**config.mk**
```make
export PLATFORM = ihp-sg13g2
export DESIGN_NAME = mem_arbiter
export DESIGN_NICKNAME = d
export VERILOG_FILES = /design/src/rtl/mem_arbiter_pkg.sv /design/src/rtl/arb_pick.sv /design/src/rtl/mem_arbiter.sv
export SDC_FILE = /design/constraint.sdc
export NUM_CORES = 1
export LEC_CHECK = 0
export BUFFER_PORTS_ARGS = -buffer_cell sg13g2_buf_2
export CORE_MARGIN = 22
export CORE_UTILIZATION = 41
export CTS_BUF_LIST = sg13g2_buf_8
export DETAILED_ROUTE_END_ITERATION = 7
export GPL_ROUTABILITY_DRIVEN = 0
export HOLD_SLACK_MARGIN = 0.15
export PLACE_DENSITY_LB_ADDON = 0.05
export SLEW_MARGIN = 20
export SYNTH_ARGS = -nofsm -noshare
export SYNTH_HDL_FRONTEND = slang
export SYNTH_HIERARCHICAL = 1
export SYNTH_SLANG_ARGS = --single-unit
```
**constraint.sdc**
```tcl
create_clock -name clk -period 3.32 [get_ports clk]
set_clock_uncertainty 0.1 [all_clocks]
set_input_delay 0.166 -clock clk [delete_from_list [all_inputs] [get_ports clk]]
set_output_delay 0.166 -clock clk [all_outputs]
set_load 0.01 [all_outputs]
```
**src/rtl/mem_arbiter_pkg.sv**
```systemverilog
`default_nettype none
// ============================================================================
// mem_arbiter_pkg : shared encodings for the main-memory arbiter
// Revision: 1.0
// ============================================================================
package mem_arbiter_pkg;

  typedef enum logic [1:0] {
    ARB_IDLE = 2'd0,
    ARB_BUSY = 2'd1,
    ARB_DONE = 2'd2
  } arb_state_t;

  localparam logic [1:0] ARB_GNT_NONE = 2'd0;
  localparam logic [1:0] ARB_GNT_IC   = 2'd1;
  localparam logic [1:0] ARB_GNT_DCR  = 2'd2;
  localparam logic [1:0] ARB_GNT_DCW  = 2'd3;

  localparam logic MEM_READ  = 1'b0;
  localparam logic MEM_WRITE = 1'b1;

endpackage
`default_nettype wire

```
**src/rtl/arb_pick.sv**
```systemverilog
`default_nettype none
// ============================================================================
// arb_pick : combinational fixed-priority selector with starvation override
// Revision: 1.0
// ============================================================================
module arb_pick
  import mem_arbiter_pkg::*;
(
  input  logic       ic_req,
  input  logic       dcr_req,
  input  logic       dcw_req,
  input  logic       starve,
  output logic [1:0] gnt
);

  always_comb begin
    gnt = ARB_GNT_NONE;
    if (ic_req && starve)  gnt = ARB_GNT_IC;
    else if (dcw_req)      gnt = ARB_GNT_DCW;
    else if (dcr_req)      gnt = ARB_GNT_DCR;
    else if (ic_req)       gnt = ARB_GNT_IC;
  end

endmodule
`default_nettype wire

```
**src/rtl/mem_arbiter.sv**
```systemverilog
`default_nettype none
// ============================================================================
// mem_arbiter : one-line-at-a-time arbiter of the memory port between
//               Icache read, Dcache refill and Dcache write-back
// Revision: 1.0
// ============================================================================
module mem_arbiter
  import mem_arbiter_pkg::*;
#(
  parameter int ADDR_W       = 32,
  parameter int LINE_W       = 128,
  parameter int STARVE_LIMIT = 4
) (
  input  logic              clk,
  input  logic              reset,
  input  logic              ic_read_req,
  input  logic [ADDR_W-1:0] ic_read_addr,
  output logic              ic_read_ack,
  output logic [LINE_W-1:0] ic_read_data,
  input  logic              dc_read_req,
  input  logic [ADDR_W-1:0] dc_read_addr,
  output logic              dc_read_ack,
  output logic [LINE_W-1:0] dc_read_data,
  input  logic              dc_write_req,
  input  logic [ADDR_W-1:0] dc_write_addr,
  input  logic [LINE_W-1:0] dc_write_data,
  output logic              dc_write_ack,
  output logic              mem_enable,
  output logic              mem_rw,
  input  logic              mem_ack,
  output logic [ADDR_W-1:0] mem_addr,
  input  logic [LINE_W-1:0] mem_data_in,
  output logic [LINE_W-1:0] mem_data_out,
  output logic [1:0]        grant_id
);

  localparam int CNT_W = $clog2(STARVE_LIMIT + 1);

  arb_state_t       state, state_nxt;
  logic [CNT_W-1:0] r_starve_cnt;
  logic [1:0]       w_pick;
  logic             w_starve;

  assign w_starve = (r_starve_cnt == CNT_W'(STARVE_LIMIT));

  arb_pick u_pick (
    .ic_req  (ic_read_req),
    .dcr_req (dc_read_req),
    .dcw_req (dc_write_req),
    .starve  (w_starve),
    .gnt     (w_pick)
  );

  always_ff @(posedge clk or negedge reset) begin
    if (!reset) state <= ARB_IDLE;
    else        state <= state_nxt;
  end

  // DONE always returns to IDLE so a just-acked requester has a cycle to drop req
  always_comb begin
    state_nxt = state;
    case (state)
      ARB_IDLE: if (w_pick != ARB_GNT_NONE) state_nxt = ARB_BUSY;
      ARB_BUSY: if (mem_ack)                state_nxt = ARB_DONE;
      ARB_DONE:                             state_nxt = ARB_IDLE;
      default:                              state_nxt = ARB_IDLE;
    endcase
  end

  always_ff @(posedge clk or negedge reset) begin
    if (!reset) begin
      ic_read_ack  <= 1'b0;
      dc_read_ack  <= 1'b0;
      dc_write_ack <= 1'b0;
      ic_read_data <= '0;
      dc_read_data <= '0;
      mem_enable   <= 1'b0;
      mem_rw       <= MEM_READ;
      mem_addr     <= '0;
      mem_data_out <= '0;
      grant_id     <= ARB_GNT_NONE;
    end else begin
      ic_read_ack  <= 1'b0;
      dc_read_ack  <= 1'b0;
      dc_write_ack <= 1'b0;
      case (state)
        ARB_IDLE: begin
          if (w_pick != ARB_GNT_NONE) begin
            grant_id   <= w_pick;
            mem_enable <= 1'b1;
            mem_rw     <= (w_pick == ARB_GNT_DCW) ? MEM_WRITE : MEM_READ;
            case (w_pick)
              ARB_GNT_IC:  mem_addr <= ic_read_addr;
              ARB_GNT_DCR: mem_addr <= dc_read_addr;
              default: begin
                mem_addr     <= dc_write_addr;
                mem_data_out <= dc_write_data;
              end
            endcase
          end
        end
        ARB_BUSY: begin
          if (mem_ack) begin
            mem_enable   <= 1'b0;
            ic_read_ack  <= (grant_id == ARB_GNT_IC);
            dc_read_ack  <= (grant_id == ARB_GNT_DCR);
            dc_write_ack <= (grant_id == ARB_GNT_DCW);
            if (grant_id == ARB_GNT_IC)  ic_read_data <= mem_data_in;
            if (grant_id == ARB_GNT_DCR) dc_read_data <= mem_data_in;
          end
        end
        ARB_DONE: grant_id <= ARB_GNT_NONE;
        default: ;
      endcase
    end
  end

  // Counts Dcache wins while the Icache waits; any edge without an Icache request clears it
  always_ff @(posedge clk or negedge reset) begin
    if (!reset) begin
      r_starve_cnt <= '0;
    end else if (!ic_read_req) begin
      r_starve_cnt <= '0;
    end else if (state == ARB_IDLE) begin
      if (w_pick == ARB_GNT_IC)
        r_starve_cnt <= '0;
      else if (w_pick != ARB_GNT_NONE && !w_starve)
        r_starve_cnt <= r_starve_cnt + CNT_W'(1);
    end
  end

endmodule
`default_nettype wire

```
==> impl_table.tex, run 1 <==
\begin{tabular}{lr}
\hline
Metric & Value \\
\hline
\multicolumn{2}{l}{\textbf{STA}} \\
\quad Post-layout worst setup margin & 0.2143 ns \\
\quad Pins over their fanout limit & 0 \\
\quad RSZ-0062 raised after global routing & false \\
\quad Final critical-path share of the clock period & 93.55\% \\
\quad Tmin final & 3.106 ns \\
\quad Worst slew slack as a fraction of its limit & 85.49\% \\
\quad Final number of max-transition violations & 0 \\
\quad Final-report setup violation count & 0 \\
\quad Slew at the pin closest to its max-slew limit & 0.3638 ns \\
\quad Final number of hold-violating endpoints & 0 \\
\quad Final setup TNS & 0 ns \\
\quad F\_max & 0.3220 GHz \\
\multicolumn{2}{l}{\textbf{Cells and area}} \\
\quad Final standard cell utilization of the core & 61.49\% \\
\quad Non-filler cells, final & 2434 \\
\quad Antenna Cells & 0 \\
\quad Most frequent cells in the layout & sg13g2\_buf\_2, sg13g2\_dfrbpq\_1, sg13g2\_mux2\_1 \\
\quad Fraction of final layout cells sized beyond drive strength 1 & 35.17\% \\
\quad Most common cell after layout, fill and taps aside & sg13g2\_buf\_2 \\
\quad Count of filler cells inserted in the layout & 3516 \\
\quad Area growth syn-to-layout & 47.76\% \\
\quad Net total in the final layout & 2791 \\
\quad Final std cell area, no fill & 46110 sq um \\
\multicolumn{2}{l}{\textbf{Critical path}} \\
\quad Count of buffering cells on the critical path with inverters included & 9 \\
\quad Stages on worst setup path & 14 \\
\quad Capturing element type of the critical path & flip-flop \\
\quad Critical path data required time & 3.42 ns \\
\quad List of cells traversed by the critical path & inv\_1 -> nor3\_1 -> nand2b\_1 -> a21o\_1 -> buf\_1 -> buf\_1 -> buf\_1 -> buf\_1 -> buf\_1 -> buf\_1 -> o21ai\_1 -> dlygate4sd3\_1 -> a221oi\_1 -> dlygate4sd3\_1 \\
\quad CP max-delay cell & sg13g2\_dlygate4sd3\_1 \\
\quad Reg2Reg Depth & 14 \\
\quad Critical Path Fanout Max & 8 \\
\quad Crit Path Class & flip-flop to flip-flop \\
\quad Most used cell along the critical path & sg13g2\_buf\_1 \\
\quad Largest delay share family, worst path & buffers and inverters \\
\quad Worst endpoint data arrival time & 3.21 ns \\
\quad Startpoint class of the critical path & flip-flop \\
\quad Maximum cell stage delay along the critical path & 0.40 ns \\
\multicolumn{2}{l}{\textbf{Logic synthesis}} \\
\quad Yosys cell types & 24 \\
\quad Average cell area after synthesis & 27.62 sq um \\
\quad Cell count after synthesis & 1130 \\
\quad Syn. warnings & 4 \\
\quad Syn nets & 1488 \\
\quad FF+latch count, synth & 428 \\
\quad Ys flop type & sg13g2\_dfrbpq\_1 \\
\quad Post-Synthesis Cell Area & 31210 sq um \\
\quad Seq/Total Area, Yosys & 67.19\% \\
\multicolumn{2}{l}{\textbf{Place}} \\
\quad Placement Cell Area & 38720 sq um \\
\quad DP Worst Slack & 1.060 ns \\
\quad Detailed Place HPWL & 73.35 mm \\
\quad Number of buffers added on ports & 780 \\
\quad \# placed instances & 2010 \\
\multicolumn{2}{l}{\textbf{CTS}} \\
\quad TritonCTS clock tree & done \\
\quad Number of post-CTS setup repair buffers & 0 \\
\quad Clock insertion delay at the later pin of the skew report & 0.32 ns \\
\quad TritonCTS buffer count & 63 \\
\quad Longest Clk Path Bufs & 3 \\
\quad Clock-pin slew of the registers on the worst-case setup and hold paths & 0.03 ns \\
\quad H-tree level count & 3 \\
\quad Total number of clock tree sinks & 428 \\
\quad Master cell of the clock root buffer & sg13g2\_buf\_8 \\
\multicolumn{2}{l}{\textbf{Floorplan}} \\
\quad Tapcells inserted & 0 \\
\quad Floorplan row count & 72 \\
\quad Height of the die & 319.9 microns \\
\quad Initial core utilization & 41.62\% \\
\quad Width of the chip & 319.9 microns \\
\quad Core Area & 74990 sq um \\
\quad Number of primary I/O pins & 781 \\
\quad Area of the die & 102300 sq um \\
\multicolumn{2}{l}{\textbf{Min path}} \\
\quad Worst Hold Depth & 2 \\
\quad Class of the tightest hold or removal check & flip-flop to flip-flop \\
\multicolumn{2}{l}{\textbf{Power and ir drop}} \\
\quad Worst IR drop on VDD & 7479 uV \\
\quad Power density over the cells & 425.2 nW/um\^{}2 \\
\quad Leakage power of the design & 2243 nW \\
\multicolumn{2}{l}{\textbf{Route}} \\
\quad Post-route DRC violation count & 0 \\
\quad Total via count in the routed design & 13926 \\
\quad Total wire length & 93.31 mm \\
\quad Ratio of routed vias to standard cells & 5.721 \\
\quad Number of nets with antenna violations after detailed routing & 0 \\
\quad Average detailed-routed wire length per instance & 38.34 microns \\
\quad Drt first-iter violations & 724 \\
\quad Total iterations of the first detailed-routing run & 4 \\
\multicolumn{2}{l}{\textbf{Job}} \\
\quad Number of max-cap violations & 0 \\
\multicolumn{2}{l}{\textbf{GRT}} \\
\quad Wire length of the first global-routing pass & 131.0 mm \\
\quad Number of global-route vias before repair & 15613 \\
\quad Overflow after GRT & 0 \\
\quad Antenna violations before repair & 0 \\
\quad Maximum number of pins on one net before global-route repair & 9 \\
\quad Global Route Usage Sum & 11.53\% \\
\multicolumn{2}{l}{\textbf{Run status}} \\
\quad Status & complete, no violations \\
\hline
\end{tabular}
[worst min-delay path, cell delays in order, from the launching register on]
cell	delay, ns
sg13g2_dfrbpq_1	0.17
sg13g2_inv_1	0.03
sg13g2_o21ai_1	0.06
[cells in the mapped netlist (3+ instances only)]
library cell / count / area share, %
sg13g2_nand2b_1: 33 / 0.96
sg13g2_buf_4: 37 / 1.7
sg13g2_mux2_1: 384 / 22
sg13g2_nor2_1: 35 / 0.81
sg13g2_a21o_1: 3 / 0.12
sg13g2_nand3b_1: 33 / 1.3
sg13g2_o21ai_1: 69 / 2.0
sg13g2_dfrbpq_1: 428 / 67
sg13g2_a221oi_1: 32 / 1.5
sg13g2_a21oi_1: 3 / 0.087
sg13g2_nand2_1: 5 / 0.12
sg13g2_buf_2: 8 / 0.23
sg13g2_a22oi_1: 4 / 0.14
sg13g2_nor3_1: 5 / 0.15
sg13g2_buf_1: 30 / 0.70
sg13g2_inv_1: 10 / 0.17
[registers in the layout, indices dropped and copies added, names as in the netlist]
register,count
state,2
mem_data_out,128
ic_read_ack,1
grant_id,2
dc_read_ack,1
mem_rw,1
mem_addr,32
mem_enable,1
dc_write_ack,1
r_starve_cnt,3
ic_read_data,128
dc_read_data,128
[per-layer routing]
layer   vias to the layer above  wire [microns]  GRT usage, %
Metal4                        0            2701        0.7115
Metal5                        -               0             0
Metal2                     6703           46350         26.48
Metal3                      229           44260         19.61
Metal1                     6994               -             -
[repair_timing]
item                                   4_1_cts  5_1_grt
resized for setup                            0        0
endpoints found under the hold margin      427        0
hold buffers                               358        0
[through the flow]
stage          hold WS, ns  total power [W]
2_1_floorplan       0.1630          0.01339
3_3_place_gp        0.1928          0.01648
3_5_place_dp        0.1972          0.01649
4_1_cts             0.2123          0.01964
5_1_grt             0.2237          0.02039
6_report            0.2052          0.01961
[power by group]
group          total [W]  internal (W)  switching (W)
registers         0.0113        0.0103       0.000947
logic            0.00561       0.00313        0.00248
clock network    0.00271       0.00144        0.00127
total             0.0196        0.0149        0.00470
[cell families (layout without fill, tap and decap cells)]
logic type                after synthesis  in the layout  synth area share [%]
buffers and inverters                  86           1390                 2.901
AOI/OAI and AO/OA                     111            111                 3.843
muxes                                 384            384                 22.33
DFF                                   428            428                 67.19
xor gates and xnor gates                1              1               0.04651
and+or+nand+nor                       120            120                 3.698
[path summary, 6_finish.rpt]
kind	to	slack, ns	from
worst min-delay path	mem_enable$_DFFE_PN0P_	0.21	mem_enable$_DFFE_PN0P_
min in group asynchronous	mem_data_out[91]$_DFFE_PN0P_	0.52	reset
worst max register to register	mem_addr[26]$_DFFE_PN0P_	0.21	r_starve_cnt[2]$_DFFE_PN0P_
worst min register to register	mem_enable$_DFFE_PN0P_	0.21	mem_enable$_DFFE_PN0P_
worst max-delay path	mem_addr[26]$_DFFE_PN0P_	0.21	r_starve_cnt[2]$_DFFE_PN0P_
max in group asynchronous	mem_addr[8]$_DFFE_PN0P_	1.72	reset
[final cells by class]
class	count	area, sq um	share of cell area [%]
sequential	428	20970	45.47
clock inverter	1	10.89	0.02361
multi-input combinational	616	9335	20.24
clock buffer	65	1533	3.325
timing repair buffer	1314	14210	30.82
inverter	10	54.43	0.1180
(Power assumes the default switching activity.)
==> run 2: changes to the inputs <==
--- a/config.mk
+++ b/config.mk
@@ -13,6 +13,7 @@
 export GPL_ROUTABILITY_DRIVEN = 0
 export HOLD_SLACK_MARGIN = 0.15
 export PLACE_DENSITY_LB_ADDON = 0.05
+export RECOVER_POWER = 25
 export SLEW_MARGIN = 20
 export SYNTH_ARGS = -nofsm -noshare
 export SYNTH_HDL_FRONTEND = slang
==> impl_table.tex, run 2 (synthesized netlist as in run 1, its figures left out) <==
\begin{tabular}{lr}
\hline
Metric & Value \\
\hline
\multicolumn{2}{l}{\textbf{Min path}} \\
\quad Class of the tightest hold or removal check & flip-flop to flip-flop \\
\quad Worst Hold Depth & 2 (unchanged) \\
\quad Worst hold path startpoint & mem\_enable\$\_DFFE\_PN0P\_ \\
\quad Hold Path Sink & mem\_enable\$\_DFFE\_PN0P\_ \\
\multicolumn{2}{l}{\textbf{Run status}} \\
\quad Status & complete, no violations \\
\multicolumn{2}{l}{\textbf{Power and ir drop}} \\
\quad Power Internal & 0.01457 W (-2.3\%) \\
\quad Worst IR drop on VDD & 7622 uV (+1.9\%) \\
\quad Power density over the cells & 422.0 nW/um\^{}2 (-0.75\%) \\
\quad Clock group share of total power & 14.1\% (+0.3 points) \\
\quad Psw & 0.004658 W (-0.80\%) \\
\quad Sw Ratio & 24.22\% (+0.27 points) \\
\quad Leakage power of the design & 2237 nW (-0.27\%) \\
\quad Total power & 0.01923 W (-1.9\%) \\
\quad Logic pwr share & 27.4\% (-1.2 points) \\
\quad Power share of the sequential group & 58.6\% (+1.1 points) \\
\multicolumn{2}{l}{\textbf{Floorplan}} \\
\quad Floorplan row count & 72 (unchanged) \\
\quad Core Area & 74990 sq um (unchanged) \\
\quad Tapcells inserted & 0 (unchanged) \\
\quad Initial core utilization & 41.62\% (unchanged) \\
\quad Area of the die & 102300 sq um (unchanged) \\
\quad Height of the die & 319.9 microns (unchanged) \\
\quad Number of primary I/O pins & 781 (unchanged) \\
\quad Width of the chip & 319.9 microns (unchanged) \\
\multicolumn{2}{l}{\textbf{STA}} \\
\quad Final critical-path share of the clock period & 93.70\% (+0.15 points) \\
\quad Final number of max-transition violations & 0 (unchanged) \\
\quad Final-report setup violation count & 0 (unchanged) \\
\quad F\_max & 0.3215 GHz (-0.16\%) \\
\quad Slew at the pin closest to its max-slew limit & 0.3624 ns (-0.001319 ns) \\
\quad Pins over their fanout limit & 0 (unchanged) \\
\quad Final number of hold-violating endpoints & 0 (unchanged) \\
\quad Tmin final & 3.111 ns (+0.005014 ns) \\
\quad Worst slew slack as a fraction of its limit & 85.55\% (about the same) \\
\quad RSZ-0062 raised after global routing & false \\
\quad Final setup TNS & 0 ns (unchanged) \\
\multicolumn{2}{l}{\textbf{Critical path}} \\
\quad Critical path data required time & 3.42 ns (about the same) \\
\quad Stages on worst setup path & 14 (unchanged) \\
\quad List of cells traversed by the critical path & inv\_1 -> nor3\_1 -> nand2b\_1 -> a21o\_1 -> buf\_1 -> buf\_1 -> buf\_1 -> buf\_1 -> buf\_1 -> buf\_1 -> o21ai\_1 -> dlygate4sd3\_1 -> a221oi\_1 -> dlygate4sd3\_1 \\
\quad CP max-delay cell & sg13g2\_dlygate4sd3\_1 \\
\quad RR Endpoint & mem\_addr[26]\$\_DFFE\_PN0P\_ \\
\quad Worst setup slack for register-to-register paths & 0.21 ns (about the same) \\
\quad Largest delay share family, worst path & buffers and inverters \\
\quad Count of buffering cells on the critical path with inverters included & 9 (unchanged) \\
\quad Most used cell along the critical path & sg13g2\_buf\_1 \\
\quad Crit Path Class & flip-flop to flip-flop \\
\quad Maximum cell stage delay along the critical path & 0.40 ns (about the same) \\
\quad Capturing element type of the critical path & flip-flop \\
\quad Worst endpoint data arrival time & 3.21 ns (about the same) \\
\quad Critical Path Fanout Max & 8 (unchanged) \\
\quad Startpoint class of the critical path & flip-flop \\
\quad Reg2Reg Depth & 14 (unchanged) \\
\quad Start of the worst register-to-register path & r\_starve\_cnt[2]\$\_DFFE\_PN0P\_ \\
\multicolumn{2}{l}{\textbf{Place}} \\
\quad Placement Cell Area & 38720 sq um (unchanged) \\
\quad Number of buffers added on ports & 780 (unchanged) \\
\quad Detailed Place HPWL & 73.35 mm (unchanged) \\
\multicolumn{2}{l}{\textbf{Route}} \\
\quad Metal4 routed wirelength & 2.681 mm (-0.74\%) \\
\quad Total via count in the routed design & 13978 (+0.37\%) \\
\quad Number of nets with antenna violations after detailed routing & 0 (unchanged) \\
\quad Total wire length & 93.01 mm (-0.32\%) \\
\quad Drt first-iter violations & 693 (-4.3\%) \\
\quad Total iterations of the first detailed-routing run & 5 (+1) \\
\quad Ratio of routed vias to standard cells & 5.743 (+0.37\%) \\
\quad Post-route DRC violation count & 0 (unchanged) \\
\quad Metal3 wirelength from detailed routing & 44.26 mm (about the same) \\
\quad Average detailed-routed wire length per instance & 38.21 microns (-0.32\%) \\
\quad Length of routed wiring on Metal2 & 46.07 mm (-0.60\%) \\
\multicolumn{2}{l}{\textbf{CTS}} \\
\quad H-tree level count & 3 (unchanged) \\
\quad Clock-pin slew of the registers on the worst-case setup and hold paths & 0.03 ns (about the same) \\
\quad TritonCTS clock tree & done \\
\quad TritonCTS buffer count & 63 (unchanged) \\
\quad Total number of clock tree sinks & 428 (unchanged) \\
\quad Post-cts repair resize count & 0 (unchanged) \\
\quad Master cell of the clock root buffer & sg13g2\_buf\_8 \\
\quad Number of post-CTS setup repair buffers & 0 (unchanged) \\
\quad Longest Clk Path Bufs & 3 (unchanged) \\
\quad Cts hold-fix bufs & 358 (unchanged) \\
\quad Clock insertion delay at the later pin of the skew report & 0.32 ns (about the same) \\
\multicolumn{2}{l}{\textbf{GRT}} \\
\quad Global Route Usage Sum & 11.53\% (unchanged) \\
\quad Antenna violations before repair & 0 (unchanged) \\
\quad Metal4 Resource Use GR & 0.7115\% (unchanged) \\
\quad Wire length of the first global-routing pass & 131.0 mm (unchanged) \\
\quad Grt Metal2 use & 26.48\% (unchanged) \\
\quad Maximum number of pins on one net before global-route repair & 9 (unchanged) \\
\quad Most used routing layer in global routing & Metal2 \\
\quad Overflow after GRT & 0 (unchanged) \\
\quad Fraction of Metal3 tracks used by global routing & 19.61\% (unchanged) \\
\quad Number of global-route vias before repair & 15613 (unchanged) \\
\multicolumn{2}{l}{\textbf{Cells and area}} \\
\quad Largest registers in the final layout & dc\_read\_data (128), ic\_read\_data (128), mem\_data\_out (128) \\
\quad Final standard cell utilization of the core & 60.77\% (-0.72 points) \\
\quad Net total in the final layout & 2791 (unchanged) \\
\quad Area growth syn-to-layout & 46.02\% \\
\quad Antenna Cells & 0 (unchanged) \\
\quad Final std cell area, no fill & 45570 sq um (-1.2\%) \\
\quad Most frequent cells in the layout & sg13g2\_buf\_2, sg13g2\_buf\_1, sg13g2\_dfrbpq\_1 \\
\quad Most common cell after layout, fill and taps aside & sg13g2\_buf\_2 \\
\quad Fraction of final layout cells sized beyond drive strength 1 & 22.93\% (-12 points) \\
\multicolumn{2}{l}{\textbf{Job}} \\
\quad Number of max-cap violations & 0 (unchanged) \\
\hline
\end{tabular}
==> run 2: cell type report <==
type	count	area (sq um)
flip-flops and latches	428	20970
fillers	3678	29420
inverters	10	54.43
multi-input cells	616	9335
repair buffers	1314	13670
clock inverters	1	10.89
clock buffers	65	1533
==> run 2: tightest hold or removal path, delay by kind of cell (launching register included) <==
kind | cells | cell delay (ns)
AO/OA/AOI/OAI | 1 | 0.06
flip-flops | 1 | 0.17
buffers and inverters | 1 | 0.03
==> run 2: worst max path at each step <==
stage | startpoint | end | slack (ns)
after floorplan | r_starve_cnt[0]$_DFFE_PN0P_ | mem_addr[10]$_DFFE_PN0P_ | 1.87
after global placement | r_starve_cnt[2]$_DFFE_PN0P_ | mem_addr[26]$_DFFE_PN0P_ | 1.15
after detailed placement | r_starve_cnt[0]$_DFFE_PN0P_ | mem_addr[29]$_DFFE_PN0P_ | 1.06
after CTS | r_starve_cnt[2]$_DFFE_PN0P_ | mem_addr[29]$_DFFE_PN0P_ | 0.31
after global routing | r_starve_cnt[2]$_DFFE_PN0P_ | mem_addr[26]$_DFFE_PN0P_ | 0.03
final | r_starve_cnt[2]$_DFFE_PN0P_ | mem_addr[26]$_DFFE_PN0P_ | 0.21
==> run 2: through the flow <==
step                worst slack (ns)  instances  hold slack [ns]
finish                        0.2092       2434           0.2048
global route                 0.02599       2434           0.2227
CTS                           0.3114       2434           0.2123
detailed placement             1.060       2010           0.1972
global placement               1.149       2010           0.1928
floorplan                      1.866       1130           0.1630
==> run 2: routing by layer <==
metal / vias to the layer above / share of wire, %
Metal1: 6999 / -
Metal2: 6742 / 50
Metal3: 237 / 48
Metal4: 0 / 2.9
Metal5: - / 0
==> run 2: power groups by stage <==
stage	combinational, W	clock (W)	sequential, W
finish	0.00526	0.00271	0.0113
global placement	0.00517	0	0.0113
global route	0.00567	0.00290	0.0115
CTS	0.00564	0.00273	0.0113
detailed placement	0.00519	0	0.0113
floorplan	0.00181	0	0.0116
==> run 3: changes to the inputs <==
--- a/config.mk
+++ b/config.mk
@@ -5,7 +5,9 @@
 export SDC_FILE = /design/constraint.sdc
 export NUM_CORES = 1
 export LEC_CHECK = 0
+export ABC_AREA = 1
 export BUFFER_PORTS_ARGS = -buffer_cell sg13g2_buf_2
+export CORE_ASPECT_RATIO = 0.8
 export CORE_MARGIN = 22
 export CORE_UTILIZATION = 41
 export CTS_BUF_LIST = sg13g2_buf_8
==> constraint.sdc (replaced) <==
create_clock -name clk -period 2.63 [get_ports clk]
set_clock_uncertainty 0.1 [all_clocks]
set_input_delay 0.1315 -clock clk [delete_from_list [all_inputs] [get_ports clk]]
set_output_delay 0.1315 -clock clk [all_outputs]
set_load 0.01 [all_outputs]
==> impl_table.tex, run 3 <==
\begin{tabular}{lr}
\hline
Metric & Value \\
\hline
\multicolumn{2}{l}{\textbf{Run status}} \\
\quad Status & complete, no violations \\
\multicolumn{2}{l}{\textbf{GRT}} \\
\quad Maximum number of pins on one net before global-route repair & 9 (unchanged) \\
\quad Number of global-route vias before repair & 17137 (+9.8\%) \\
\quad Global Route Usage Sum & 11.39\% (-0.14 points) \\
\quad Overflow after GRT & 0 (unchanged) \\
\quad Wire length of the first global-routing pass & 138.4 mm (+5.6\%) \\
\quad Antenna violations before repair & 0 (unchanged) \\
\multicolumn{2}{l}{\textbf{Logic synthesis}} \\
\quad Post-Synthesis Cell Area & 33110 sq um (+6.1\%) \\
\quad FF+latch count, synth & 428 (unchanged) \\
\quad Compound-gate portion of the synthesized area & 9.393\% (+5.6 points) \\
\quad Area share of xor/xnor cells in the synthesized design & 0.04384\% (-0.0027 points) \\
\quad Dominant cells by area after synthesis & sg13g2\_dfrbpq\_1, sg13g2\_nor2\_1, sg13g2\_mux2\_1 \\
\quad Synthesized-area fraction occupied by and/or/nand/nor cells & 10.87\% (+7.2 points) \\
\quad Average cell area after synthesis & 21.03 sq um (-24\%) \\
\quad Yosys cell types & 24 (unchanged) \\
\quad Combinational family with the most area after synthesis & simple AND/OR/NAND/NOR gates \\
\quad Seq/Total Area, Yosys & 63.33\% (-3.9 points) \\
\quad Library cell with the largest summed area after synthesis & sg13g2\_dfrbpq\_1 \\
\quad Syn. warnings & 4 (unchanged) \\
\quad Most numerous cell in the Yosys netlist & sg13g2\_dfrbpq\_1 \\
\quad Ys flop type & sg13g2\_dfrbpq\_1 \\
\quad Syn nets & 1932 (+30\%) \\
\quad Cell count after synthesis & 1574 (+39\%) \\
\quad Portion of netlist area occupied by mux cells & 7.015\% (-15 points) \\
\quad Synth top cells by count & sg13g2\_dfrbpq\_1, sg13g2\_nor2\_1, sg13g2\_a21oi\_1 \\
\quad Share of the synthesized area in the top cell type & 63.33\% (-3.9 points) \\
\multicolumn{2}{l}{\textbf{Power and ir drop}} \\
\quad Power density over the cells & 548.5 nW/um\^{}2 (+30\%) \\
\quad Clock group share of total power & 13.7\% (-0.4 points) \\
\quad Psw & 0.006700 W (+44\%) \\
\quad Leakage power of the design & 2492 nW (+11\%) \\
\quad Logic pwr share & 29.6\% (+2.2 points) \\
\quad Power share of the sequential group & 56.6\% (-2.0 points) \\
\quad Worst IR drop on VDD & 10310 uV (+35\%) \\
\quad Sw Ratio & 26.65\% (+2.4 points) \\
\quad Power Internal & 0.01844 W (+27\%) \\
\multicolumn{2}{l}{\textbf{CTS}} \\
\quad Clock insertion delay at the later pin of the skew report & 0.31 ns (about the same) \\
\quad TritonCTS buffer count & 63 (unchanged) \\
\quad H-tree level count & 3 (unchanged) \\
\quad Clock-pin slew of the registers on the worst-case setup and hold paths & 0.03 ns (about the same) \\
\quad Master cell of the clock root buffer & sg13g2\_buf\_8 \\
\quad Total number of clock tree sinks & 428 (unchanged) \\
\quad Longest Clk Path Bufs & 3 (unchanged) \\
\quad TritonCTS clock tree & done \\
\multicolumn{2}{l}{\textbf{Floorplan}} \\
\quad Number of primary I/O pins & 781 (unchanged) \\
\quad Area of the die & 107800 sq um (+5.4\%) \\
\quad Tapcells inserted & 0 (unchanged) \\
\quad Width of the chip & 361.7 microns (+13\%) \\
\quad Height of the die & 298.2 microns (-6.8\%) \\
\quad Core Area & 80350 sq um (+7.2\%) \\
\quad Floorplan row count & 67 (-6.9\%) \\
\quad Initial core utilization & 41.20\% (-0.42 points) \\
\multicolumn{2}{l}{\textbf{STA}} \\
\quad Final number of hold-violating endpoints & 0 (unchanged) \\
\quad RSZ-0062 raised after global routing & false \\
\quad F\_max & 0.3953 GHz \\
\quad Final number of max-transition violations & 0 (unchanged) \\
\quad Slew at the pin closest to its max-slew limit & 0.3874 ns (+0.02497 ns) \\
\quad Pins over their fanout limit & 0 (unchanged) \\
\quad Final setup TNS & 0 ns (unchanged) \\
\quad Tmin final & 2.529 ns \\
\quad Worst slew slack as a fraction of its limit & 84.55\% (-1.0 points) \\
\quad Final-report setup violation count & 0 (unchanged) \\
\quad Min Hold Slack & 0.2020 ns (-0.002819 ns) \\
\quad Final critical-path share of the clock period & 96.18\% \\
\multicolumn{2}{l}{\textbf{Critical path}} \\
\quad Startpoint class of the critical path & primary input \\
\quad Worst endpoint data arrival time & 2.63 ns (-0.58 ns) \\
\quad Critical Path Fanout Max & 8 (unchanged) \\
\quad Crit Path Class & primary input to flip-flop \\
\quad Capturing element type of the critical path & flip-flop \\
\quad Critical path data required time & 2.73 ns (-0.69 ns) \\
\multicolumn{2}{l}{\textbf{Route}} \\
\quad Drt first-iter violations & 664 (-4.2\%) \\
\quad Number of nets with antenna violations after detailed routing & 0 (unchanged) \\
\quad Post-route DRC violation count & 0 (unchanged) \\
\quad Total iterations of the first detailed-routing run & 4 (-1) \\
\quad Ratio of routed vias to standard cells & 5.508 (-4.1\%) \\
\quad Total wire length & 96.52 mm (+3.8\%) \\
\quad Average detailed-routed wire length per instance & 33.71 microns (-12\%) \\
\quad Total via count in the routed design & 15768 (+13\%) \\
\multicolumn{2}{l}{\textbf{Place}} \\
\quad Placement Cell Area & 39480 sq um (+1.9\%) \\
\quad Number of buffers added on ports & 780 (unchanged) \\
\quad Detailed Place HPWL & 77.54 mm (+5.7\%) \\
\quad \# placed instances & 2470 (+23\%) \\
\multicolumn{2}{l}{\textbf{Cells and area}} \\
\quad Non-filler cells, final & 2863 (+18\%) \\
\quad Sequential cell area & 20970 sq um (unchanged) \\
\quad Most common cell after layout, fill and taps aside & sg13g2\_buf\_2 \\
\quad Combined area of the multi-input logic cells & 9039 sq um (-3.2\%) \\
\quad Area growth syn-to-layout & 38.44\% \\
\quad Count of filler cells inserted in the layout & 4359 (+19\%) \\
\quad Largest registers in the final layout & dc\_read\_data (128), ic\_read\_data (128), mem\_data\_out (128) \\
\quad Final std cell area, no fill & 45830 sq um (+0.58\%) \\
\quad Most frequent cells in the layout & sg13g2\_buf\_2, sg13g2\_buf\_1, sg13g2\_dfrbpq\_1 \\
\quad Fraction of final layout cells sized beyond drive strength 1 & 24.00\% (+1.1 points) \\
\quad Antenna Cells & 0 (unchanged) \\
\quad Net total in the final layout & 3219 (+15\%) \\
\multicolumn{2}{l}{\textbf{Job}} \\
\quad Number of max-cap violations & 0 (unchanged) \\
\multicolumn{2}{l}{\textbf{Min path}} \\
\quad Class of the tightest hold or removal check & flip-flop to flip-flop \\
\hline
\end{tabular}
-- run 3: cell types whose count changed in the layout (fill, tap and decap cells not counted), sizes merged, moves of 4 or more --
cell         before   now
o21ai            69     5
nand3             1     6
buf            1021  1055
nand2b           33     0
mux2            384   128
a21oi             3   289
a22oi             4     0
a221oi           32     0
nand3b           33     0
nor2             36   331
inv              11   143
nand2             6   143
nor3              7     3
dlygate4sd3     358   326
-- run 3: worst paths after layout --
kind                       depth (start not counted)                      endpoint  slack (ns)                          from
hold / removal                                     2  ic_read_data[67]$_DFFE_PN0P_        0.20  ic_read_data[67]$_DFFE_PN0P_
max in group asynchronous                          6      mem_addr[15]$_DFFE_PN0P_        0.94                         reset
hold reg to reg                                    2  ic_read_data[67]$_DFFE_PN0P_        0.20  ic_read_data[67]$_DFFE_PN0P_
setup / recovery                                  14      mem_addr[30]$_DFFE_PN0P_        0.10                   dc_read_req
min in group asynchronous                          3   mem_data_out[3]$_DFFE_PN0P_        0.59                         reset
setup reg to reg                                  14      mem_addr[30]$_DFFE_PN0P_        0.35   r_starve_cnt[2]$_DFFE_PN0P_
-- run 3: repair_timing --
item	CTS	global route
hold endpoints to repair	435	0
gates resized for setup	0	0
hold buffers	326	0
setup buffers	0	0
endpoints found under the setup margin	0	0
-- run 3: layout make-up --
class | count | area share [%]
timing repair buffer | 1315 | 29.42
clock buffer | 66 | 3.397
inverter | 142 | 1.706
clock inverter | 1 | 0.01188
multi-input combinational | 911 | 19.72
sequential | 428 | 45.75
-- run 3: power by group through the flow --
stage / sequential [W] / combinational [W] / clock [W]
global placement: 0.0143 / 0.00716 / 0
floorplan: 0.0147 / 0.00302 / 0
CTS: 0.0143 / 0.00785 / 0.00350
finish: 0.0142 / 0.00745 / 0.00345
global route: 0.0145 / 0.00810 / 0.00372
detailed placement: 0.0143 / 0.00721 / 0
-- run 3: cells by family after synthesis --
kind of cell              count (synthesis)
and+or+nand+nor                         487
buffers and inverters                   235
xor gates and xnor gates                  1
AOI/OAI and AO/OA                       295
muxes                                   128
DFF                                     428
-- run 3: stage by stage --
| step | setup slack, ns | power, W | util, % |
|---|---|---|---|
| 2_1_floorplan | 1.341 | 0.01775 | - |
| 6_report | 0.1005 | 0.02514 | 57.04 |
| 4_1_cts | 0.1988 | 0.02562 | 57.70 |
| 3_5_place_dp | 0.7516 | 0.02153 | 49.13 |
| 3_3_place_gp | 0.8408 | 0.02146 | 49.13 |
| 5_1_grt | 0.04032 | 0.02631 | 57.04 |
-- run 3: worst max-delay path, cell delays in order --
cell and delay (ns):
sg13g2_dlygate4sd3_1 0.36, sg13g2_buf_2 0.09, sg13g2_nor2_1 0.03, sg13g2_dlygate4sd3_1 0.38
sg13g2_nor2b_2 0.12, sg13g2_nor2b_1 0.37, sg13g2_buf_1 0.19, sg13g2_buf_1 0.14
sg13g2_buf_1 0.19, sg13g2_nand2_1 0.08, sg13g2_nand2_1 0.04, sg13g2_nor2_1 0.04
sg13g2_a21oi_1 0.08, sg13g2_dlygate4sd3_1 0.38
-- run 3: layer usage --
metal | routed length (microns) | part of all wire (%) | track usage (%)
Metal3 | 42420 | 44 | 18.23
Metal2 | 51830 | 54 | 27.88
Metal5 | 0 | 0 | 0
Metal4 | 2267 | 2.3 | 0.4816
